--- config.mk ---
export PLATFORM = ihp-sg13g2
export DESIGN_NAME = acc_requant
export DESIGN_NICKNAME = d
export VERILOG_FILES = /design/src/rtl/acc_requant_pkg.sv /design/src/rtl/acc_requant_round_sat.sv /design/src/rtl/acc_requant.sv
export SDC_FILE = /design/constraint.sdc
export NUM_CORES = 2
export LEC_CHECK = 0
export BUFFER_PORTS_ARGS = -buffer_cell sg13g2_buf_4
export CORE_MARGIN = 22
export CORE_UTILIZATION = 50
export CTS_CLUSTER_DIAMETER = 120
export DETAILED_ROUTE_END_ITERATION = 8
export PLACE_DENSITY = 0.64
export REMOVE_ABC_BUFFERS = 1
export SLEW_MARGIN = 20
export SYNTH_ARGS = -nofsm -noshare
export SYNTH_HDL_FRONTEND = slang
export SYNTH_SLANG_ARGS = --single-unit
--- constraint.sdc ---
create_clock -name clk -period 6.6 [get_ports clk]
set_input_delay 0.66 -clock clk [delete_from_list [all_inputs] [get_ports clk]]
set_output_delay 0.66 -clock clk [all_outputs]
set_load 0.02 [all_outputs]
--- src/rtl/acc_requant_pkg.sv ---
// Shared widths and limits for the requantization path.
// The MAC and adder-tree stages reuse these so that product width and clip bounds agree.
package acc_requant_pkg;

    // Default datapath widths
    localparam int DEF_ACC_WIDTH   = 32;
    localparam int DEF_SCALE_WIDTH = 16;
    localparam int DEF_OUT_WIDTH   = 8;
    localparam int DEF_SHIFT_WIDTH = 6;

    // Full-precision width of accumulator * multiplier
    function automatic int prod_width(input int acc_w, input int scale_w);
        return acc_w + scale_w;
    endfunction

    localparam int DEF_PW = prod_width(DEF_ACC_WIDTH, DEF_SCALE_WIDTH);

    // Signed clip bounds for an ow-bit result
    function automatic int sat_hi(input int ow);
        return (1 << (ow - 1)) - 1;
    endfunction

    function automatic int sat_lo(input int ow);
        return -(1 << (ow - 1));
    endfunction

    localparam int DEF_SAT_HI = sat_hi(DEF_OUT_WIDTH);
    localparam int DEF_SAT_LO = sat_lo(DEF_OUT_WIDTH);

endpackage

--- src/rtl/acc_requant_round_sat.sv ---
// Combinational round/shift and zero-point/clip arithmetic.
// Two independent halves: the top registers rnd_o between them so each half
// sits in its own pipeline stage.
module requant_round_sat
    import acc_requant_pkg::*;
#(
    parameter int PW          = DEF_PW,
    parameter int SHIFT_WIDTH = DEF_SHIFT_WIDTH,
    parameter int OUT_WIDTH   = DEF_OUT_WIDTH
) (
    input  logic signed [PW-1:0]        prod_i,
    input  logic        [SHIFT_WIDTH-1:0] shift_i,
    output logic signed [PW:0]          rnd_o,
    input  logic signed [PW:0]          rnd_i,
    input  logic signed [OUT_WIDTH-1:0] zp_i,
    output logic signed [OUT_WIDTH-1:0] data_o,
    output logic                        sat_o
);

    localparam logic signed [PW+1:0] V_HI = (PW+2)'(sat_hi(OUT_WIDTH));
    localparam logic signed [PW+1:0] V_LO = (PW+2)'(sat_lo(OUT_WIDTH));

    logic        [31:0] sh;
    logic signed [PW:0] half;
    logic signed [PW:0] sum;
    logic signed [PW+1:0] v;

    // Round-half-up arithmetic shift; shift clamped to PW-1, one guard bit keeps the add exact
    always_comb begin
        sh = 32'(shift_i);
        if (sh > 32'(PW - 1)) begin
            sh = 32'(PW - 1);
        end
        // half = 2^(sh-1) for sh>0, zero for sh=0
        half  = ((PW+1)'(1) << sh) >> 1;
        sum   = {prod_i[PW-1], prod_i} + half;
        rnd_o = sum >>> sh;
    end

    // Add zero point in a width that cannot wrap, then clip to the output range
    always_comb begin
        v      = $signed({rnd_i[PW], rnd_i}) + (PW+2)'(zp_i);
        data_o = v[OUT_WIDTH-1:0];
        sat_o  = 1'b0;
        if (v > V_HI) begin
            data_o = V_HI[OUT_WIDTH-1:0];
            sat_o  = 1'b1;
        end else if (v < V_LO) begin
            data_o = V_LO[OUT_WIDTH-1:0];
            sat_o  = 1'b1;
        end
    end

endmodule

--- src/rtl/acc_requant.sv ---
// Accumulator requantizer: out = clip(round(acc * scale >> shift) + zp).
// Three-stage pipeline (multiply, round/shift, zero-point/clip) with one global
// advance so every stage moves together or holds together.
module acc_requant
    import acc_requant_pkg::*;
#(
    parameter int ACC_WIDTH   = DEF_ACC_WIDTH,
    parameter int SCALE_WIDTH = DEF_SCALE_WIDTH,
    parameter int OUT_WIDTH   = DEF_OUT_WIDTH,
    parameter int SHIFT_WIDTH = DEF_SHIFT_WIDTH
) (
    input  logic                   clk,
    input  logic                   rst,
    input  logic                   cfg_load,
    input  logic [SCALE_WIDTH-1:0] cfg_scale,
    input  logic [SHIFT_WIDTH-1:0] cfg_shift,
    input  logic [OUT_WIDTH-1:0]   cfg_zp,
    output logic                   cfg_err,
    input  logic                   in_valid,
    output logic                   in_ready,
    input  logic [ACC_WIDTH-1:0]   in_acc,
    output logic                   out_valid,
    input  logic                   out_ready,
    output logic [OUT_WIDTH-1:0]   out_data,
    output logic                   out_sat,
    output logic [15:0]            sat_count,
    input  logic                   sat_clr,
    output logic                   busy
);

    localparam int PW = prod_width(ACC_WIDTH, SCALE_WIDTH);

    // Configuration registers
    logic [SCALE_WIDTH-1:0] scale_q;
    logic [SHIFT_WIDTH-1:0] shift_q;
    logic [OUT_WIDTH-1:0]   zp_q;
    logic                   cfg_err_q;
    logic                   cfg_ok;

    // Pipeline: vld_q[0]=S1, vld_q[1]=S2, vld_q[2]=S3
    logic [2:0]             vld_q;
    logic signed [PW-1:0]   prod_d, prod_q;
    logic signed [PW:0]     rnd_d, rnd_q;
    logic [OUT_WIDTH-1:0]   data_d, data_q;
    logic                   sat_d, sat_q;
    logic                   advance;

    // Saturation counter
    logic [15:0]            sat_cnt_d, sat_cnt_q;

    // Any stall comes only from the output side; the whole pipe advances as one
    assign advance   = !vld_q[2] || out_ready;
    assign in_ready  = advance;
    assign out_valid = vld_q[2];
    assign busy      = |vld_q;
    assign out_data  = data_q;
    assign out_sat   = sat_q;
    assign cfg_err   = cfg_err_q;
    assign sat_count = sat_cnt_q;

    // Config may only change with an empty pipe and nothing being offered, so
    // every in-flight item sees one consistent set of parameters
    assign cfg_ok = cfg_load && !busy && !in_valid;

    // Full-precision signed product
    assign prod_d = PW'($signed(in_acc)) * PW'($signed(scale_q));

    requant_round_sat #(
        .PW          (PW),
        .SHIFT_WIDTH (SHIFT_WIDTH),
        .OUT_WIDTH   (OUT_WIDTH)
    ) u_round_sat (
        .prod_i  (prod_q),
        .shift_i (shift_q),
        .rnd_o   (rnd_d),
        .rnd_i   (rnd_q),
        .zp_i    (zp_q),
        .data_o  (data_d),
        .sat_o   (sat_d)
    );

    // Latch accepted config; flag a rejected load for one cycle
    always_ff @(posedge clk) begin
        if (rst) begin
            scale_q   <= SCALE_WIDTH'(1);
            shift_q   <= '0;
            zp_q      <= '0;
            cfg_err_q <= 1'b0;
        end else begin
            cfg_err_q <= cfg_load && !cfg_ok;
            if (cfg_ok) begin
                scale_q <= cfg_scale;
                shift_q <= cfg_shift;
                zp_q    <= cfg_zp;
            end
        end
    end

    // Stage registers and valids shift together on advance, hold otherwise
    always_ff @(posedge clk) begin
        if (rst) begin
            vld_q  <= '0;
            prod_q <= '0;
            rnd_q  <= '0;
            data_q <= '0;
            sat_q  <= 1'b0;
        end else if (advance) begin
            vld_q  <= {vld_q[1:0], in_valid};
            prod_q <= prod_d;
            rnd_q  <= rnd_d;
            data_q <= data_d;
            // Keep the flag clean when a bubble moves into S3
            sat_q  <= sat_d && vld_q[1];
        end
    end

    // Count clipped outputs as they leave; clear has priority, count sticks at max
    always_comb begin
        sat_cnt_d = sat_cnt_q;
        if (sat_clr) begin
            sat_cnt_d = '0;
        end else if (vld_q[2] && out_ready && sat_q && (sat_cnt_q != 16'hFFFF)) begin
            sat_cnt_d = sat_cnt_q + 16'd1;
        end
    end

    // Saturation counter register
    always_ff @(posedge clk) begin
        if (rst) begin
            sat_cnt_q <= '0;
        end else begin
            sat_cnt_q <= sat_cnt_d;
        end
    end

endmodule

Word-level counts from Yosys, hierarchy flattened
Cells that the tools add are included.
{"block": "totals", "reg_bits": 156, "latch_bits": 0, "mem_bits_rw": 0, "rom_bits": 0, "in_bits": 68, "output_inout_bits": 29, "elab_cells": 39, "mem_count": 0}
{"block": "op_classes", "n_addsub": 3, "n_mul": 1, "div_mod_pow": 0, "order_cmp": 3, "eq_ne": 1, "shifts": 2, "n_mux": 5, "n_bitwise": 0, "reduce_logical": 14}
{"op": "$add 49x8->50", "n": 1}
{"op": "$gt 50x8->1 const B", "n": 1}
{"op": "$lt 50x8->1 const B", "n": 1}
{"op": "$add 49x48->49", "n": 1}
{"op": "$shl 1x6->49 const A", "n": 1}
{"op": "$sshr 49x32->49", "n": 1}
{"op": "$mul 32x16->48", "n": 1}
{"op": "$add 16x1->16 const B", "n": 1}
{"op": "$mux 8", "n": 2}
{"op": "$ne 16x16->1 const B", "n": 1}
{"op": "$logic_and 1x1->1", "n": 7}
{"op": "$gt 6x6->1 const B", "n": 1}
{"op": "$mux 6", "n": 1}
{"op": "$logic_not 1->1", "n": 4}
{"op": "$reduce_or 3->1", "n": 1}
{"op": "$mux 1", "n": 2}
{"op": "$reduce_or 2->1", "n": 1}
{"op": "$logic_or 1x1->1", "n": 1}

Depth between registers and ports, before layout
{"block": "logic_depth", "word_depth": 6, "depth_mapped": 40, "depth_no_buf": 29}

Hierarchy
Synthesis repeated with hierarchy kept, for this count alone.
{"block": "hier_totals", "cells_unflattened": 6900, "hier_area_um2": 75047.7}
{"module": "acc_requant", "instances": 1, "cells_per_inst": 5030, "area_each_um2": 55546.2, "seq_area_each_um2": 7642.3}
{"module": "requant_round_sat", "instances": 1, "cells_per_inst": 1870, "area_each_um2": 19501.5, "seq_area_each_um2": 0.0}

Least setup slack after synthesis
No wires, ideal clock.
{"block": "synth_timing", "kind": "in2reg", "startpoint": "in in_acc[1]", "endpoint": "reg prod_q[47]", "setup_time_ps": 124, "t_arrival_ps": 4817, "required_ps": 6476, "path_slack_ps": 1658, "stages": 35, "n_path_buf": 6, "cell_sequence": "buf_4 > buf_4 > nand2_2 > a21o_1 > o21ai_1 > buf_1 > a22oi_1 > a221oi_1 > xor2_1 > xnor2_1 > mux2_1 > nor4_1 > xor2_1 > nor2_2 > o21ai_1 > nor2b_1 > a22oi_1 > a21o_1 > buf_4 > or4_1 > buf_4 > a221oi_1 > o21ai_1 > o21ai_1 > nand2_2 > a221oi_1 > buf_2 > o21ai_1 > and2_2 > o21ai_1 > a22oi_1 > a221oi_1 > and3_1 > o21ai_1 > a21oi_2"}
{"block": "synth_between", "elab_chain_cells": 1}
{"item": "start: declaration", "line": "acc_requant.sv:21", "rtl": "input logic [ACC_WIDTH-1:0] in_acc,"}
{"item": "$mul 32x16->48", "line": "acc_requant.sv:66", "rtl": "assign prod_d = PW'($signed(in_acc)) * PW'($signed(scale_q));"}
{"item": "end signal: assignment", "line": "acc_requant.sv:109", "rtl": "prod_q <= prod_d;"}
{"item": "end: declaration", "line": "acc_requant.sv:42", "rtl": "logic signed [PW-1:0] prod_d, prod_q;"}
No other way between the ends.
A chain may end at the register's enable or synchronous reset.

Worst setup path in the final report
{"block": "layout_timing", "startpoint": "reg shift_q[1]", "endpoint": "reg rnd_q[0]"}
{"block": "layout_between", "elab_chain_cells": 5}
{"item": "start: declaration", "line": "acc_requant.sv:35", "rtl": "logic [SHIFT_WIDTH-1:0] shift_q;"}
{"item": "start signal: assignment", "line": "acc_requant.sv:93", "rtl": "shift_q <= cfg_shift;"}
{"item": "$gt 6x6->1", "line": "acc_requant_round_sat.sv:31", "rtl": "if (sh > 32'(PW - 1)) begin"}
{"item": "$mux 6 (*)", "line": "acc_requant_round_sat.sv:31"}
{"item": "$shl 1x6->49", "line": "acc_requant_round_sat.sv:35", "rtl": "half = ((PW+1)'(1) << sh) >> 1;"}
{"item": "$add 49x48->49", "line": "acc_requant_round_sat.sv:36", "rtl": "sum = {prod_i[PW-1], prod_i} + half;"}
{"item": "$sshr 49x32->49 (*)", "line": "acc_requant_round_sat.sv:37", "rtl": "rnd_o = sum >>> sh;"}
{"item": "end signal: assignment", "line": "acc_requant.sv:110", "rtl": "rnd_q <= rnd_d;"}
{"item": "end: declaration", "line": "acc_requant.sv:43", "rtl": "logic signed [PW:0] rnd_d, rnd_q;"}
Every way passes the cells marked *; elsewhere a longest branch is shown, timed or not.

==> results.toml <==
[status]
violations = "max-fanout violations"
status = "complete, but fails checks"

[synth]
syn_avg_cell_area_um2 = 10.82
synthCells = 6501
seq_area_frac_synth_pct = 10.79
synth_cell_types = 38
synth_flop_cell = "dfrbpq_1"
syn_area_mm2 = 0.07035
ys_seq_elements = 155
ys_warn_count = 1
synth_top_cell_by_area = "xnor2_1"
synthTopCellsByCount = "nand2_1, xnor2_1, o21ai_1"
ys_top_cells_by_area = "xnor2_1, nand2_1, dfrbpq_1"
yosys.cell_count.top_type = "nand2_1"
synth_top_area_share_pct = 17.48

[worst_hold_path]
holdCritStartpoint = "rnd_q[12]"
hold_path_end = "rnd_q[12]"
hold_class = "reg -> reg"
worstHoldPathCells = 2

[sta]
rsz0062_at_grt = "no"
worst_hold_slack_ns = 0.3072
fmax_ghz = 0.1700
period_needed_ns = 5.883
slew_violations = 0
tns_ns = 0
hold_viol_final = 0
tightestPinTransition_ns = 0.6088
setup_viol_count_final = 0
drv_fanout = 1
slew_headroom_pct = 75.72
fin_crit_sh_pct = 89.14
skew_ns = 0.01268

[routing]
drt_iter0_markers = 2739
ant_nets = 0
vias = 42050
drtPass1Iterations = 8
viasPerCell = 6.402
finalWirelength_um = 166600
wl_metal3_um = 71370
metal4_length_um = 11870
wl_per_cell_um = 25.36
wl_metal2_um = 83230
drcViolationCount = 0

[pwr]
leakage_uw = 4.512
peakVddDrop_mv = 6.934
pwr_density_cell_mw_per_mm2 = 87.84

[setup_path]
crit_path_frequent_cell = "o21ai_1"
cpMaxStageDelayCell = "nor3_1"
crit_arrival_ns = 6.04
reg2reg_setup_slack_ns = 0.72
reg2reg_depth = 28
path_max_fanout = 8
worstPathRequired_ns = 6.76
startpoint_type = "flop"
r2r-start = "shift_q[1]"
end_kind = "flop"
worstReg2RegEnd = "rnd_q[0]"
critical_path_class = "reg -> reg"
critical_path.max_stage_delay_ns = 0.51

[placement]
place_congestion = 0.5178
hpwl_um = 140800
dp.cells = 6511
io_buffers = 96
place_area_mm2 = 0.06975

[clocking]
cts_sinks = 155
clock_path_buffers = 3
numCtsBuffers = 49
ctsHoldBuffers = 0
cts_tree = "built"
postCtsSetupRepairBufs = 0
clk_pin_slew_ns = 0.02
htreeDepth = 5
cts-root-buf = "buf_16"
clk-insertion-delay-late_ns = 0.30
cts_resized = 0

[grt]
grt.overflow.total = 0
grt_pass1_wl_um = 254700
grt_max_degree = 17
track_usage_pct = 11.84
grt_pass1_vias = 39170
antenna_found_initial = 5

[final_layout]
multi_input_area_mm2 = 0.05550
synthToLayoutAreaGrowth_pct = 2.381
num-nets-final = 6630
postLayoutCellArea_mm2 = 0.07202
final_core_util_pct = 51.34
fill_cells = 8810
fin_cells = 6568
layout-drive-gt1-share_pct = 2.544
regArea_mm2 = 0.007593

[floorplanning]
fp.dieW_um = 419.1
taps = 0
dieHeight_um = 419.1
core_area_mm2 = 0.1403
io_pins = 97
fp-row-count = 99
fp.dieArea_mm2 = 0.1756
start_util_pct = 50.14

[run]
drv_cap = 0
-- per-stage QoR --
step	setup slack [ns]	total power, uW
2_1_floorplan	1.019	4027
3_3_place_gp	0.6261	4751
3_5_place_dp	0.5560	4800
4_1_cts	0.7205	6301
5_1_grt	0.1773	6737
6_report	0.7166	6327
-- worst max-delay path by stage --
stage | slack, ns | from | cells after the start | end
after CTS | 0.72 | scale_q[9] | 30 | prod_q[47]
after detailed placement | 0.56 | in_acc[2] | 32 | prod_q[47]
after global routing | 0.18 | scale_q[8] | 33 | prod_q[47]
final | 0.72 | shift_q[1] | 28 | rnd_q[0]
after floorplan | 1.02 | shift_q[4] | 29 | rnd_q[27]
after global placement | 0.63 | in_acc[2] | 32 | prod_q[47]
-- critical path, delay by kind of cell, from the launching register on --
kind                   cells  cell delay, ns
and+or+nand+nor            9            1.75
AOI/OAI and AO/OA         17            3.41
muxes                      1            0.17
buffers and inverters      1            0.18
DFF                        1            0.22
-- kinds of logic (layout without fill, tap and decap cells) --
family / count (synthesis) / in the layout / synth area share, %
muxes: 61 / 61 / 1.604
buffers and inverters: 847 / 757 / 10.30
DFF: 155 / 155 / 10.79
and+or+nand+nor: 2756 / 2756 / 32.23
xor gates and xnor gates: 1135 / 1135 / 23.42
other: 1 / 158 / 0.01032
AOI/OAI and AO/OA: 1546 / 1546 / 21.64
-- flip-flops by register name (all words and copies together) (netlist names) --
| register | flops |
|---|---|
| zp_q | 8 |
| scale_q | 16 |
| rnd_q | 48 |
| vld_q | 3 |
| sat_count | 16 |
| prod_q | 48 |
| out_sat | 1 |
| shift_q | 6 |
| cfg_err | 1 |
| out_data | 8 |
-- area by class of cell --
class,instances,area share [%]
repair buffers,536,6.422
multi-input cells,5498,77.06
diodes,3,0.02267
tie cells,155,1.562
clock inverters,5,0.03779
inverters,167,1.262
flip-flops and latches,155,10.54
clock buffers,49,3.086
-- layout by cell type (no fill, tap or decap), types with 2 or more instances in the layout --
cell type / instances
nand2_1: 1101
xnor2_1: 847
o21ai_1: 670
nor2_1: 554
a21oi_1: 512
buf_1: 428
xor2_1: 288
or2_1: 186
and2_1: 182
inv_1: 172
dfrbpq_1: 155
tiehi: 155
a21o_1: 144
a22oi_1: 142
nand2b_1: 141
nand3_1: 124
nor3_1: 123
nand4_1: 106
buf_4: 99
nor2b_1: 96
a221oi_1: 77
mux2_1: 59
buf_16: 49
nor4_1: 39
and3_1: 31
or3_1: 28
and4_1: 17
nand3b_1: 16
buf_2: 9
or4_1: 4
nand2_2: 4
antennanp: 3
nor2_2: 2
-- layer usage --
| metal | GRT usage, % | up-vias | part of all wire (%) |
|---|---|---|---|
| Metal1 | - | 21470 | - |
| Metal2 | 29.54 | 19110 | 50 |
| Metal3 | 18.45 | 1455 | 43 |
| Metal4 | 0.4947 | 17 | 7.1 |
| Metal5 | 0 | - | 0.055 |
-- report_power, final --
| part | total (uW) | switching [uW] | internal (uW) |
|---|---|---|---|
| clock network | 1490 | 407 | 1080 |
| registers | 1700 | 167 | 1530 |
| logic | 3140 | 1870 | 1270 |
| total | 6330 | 2440 | 3880 |
No activity file was read; power rests on OpenSTA's default activity.
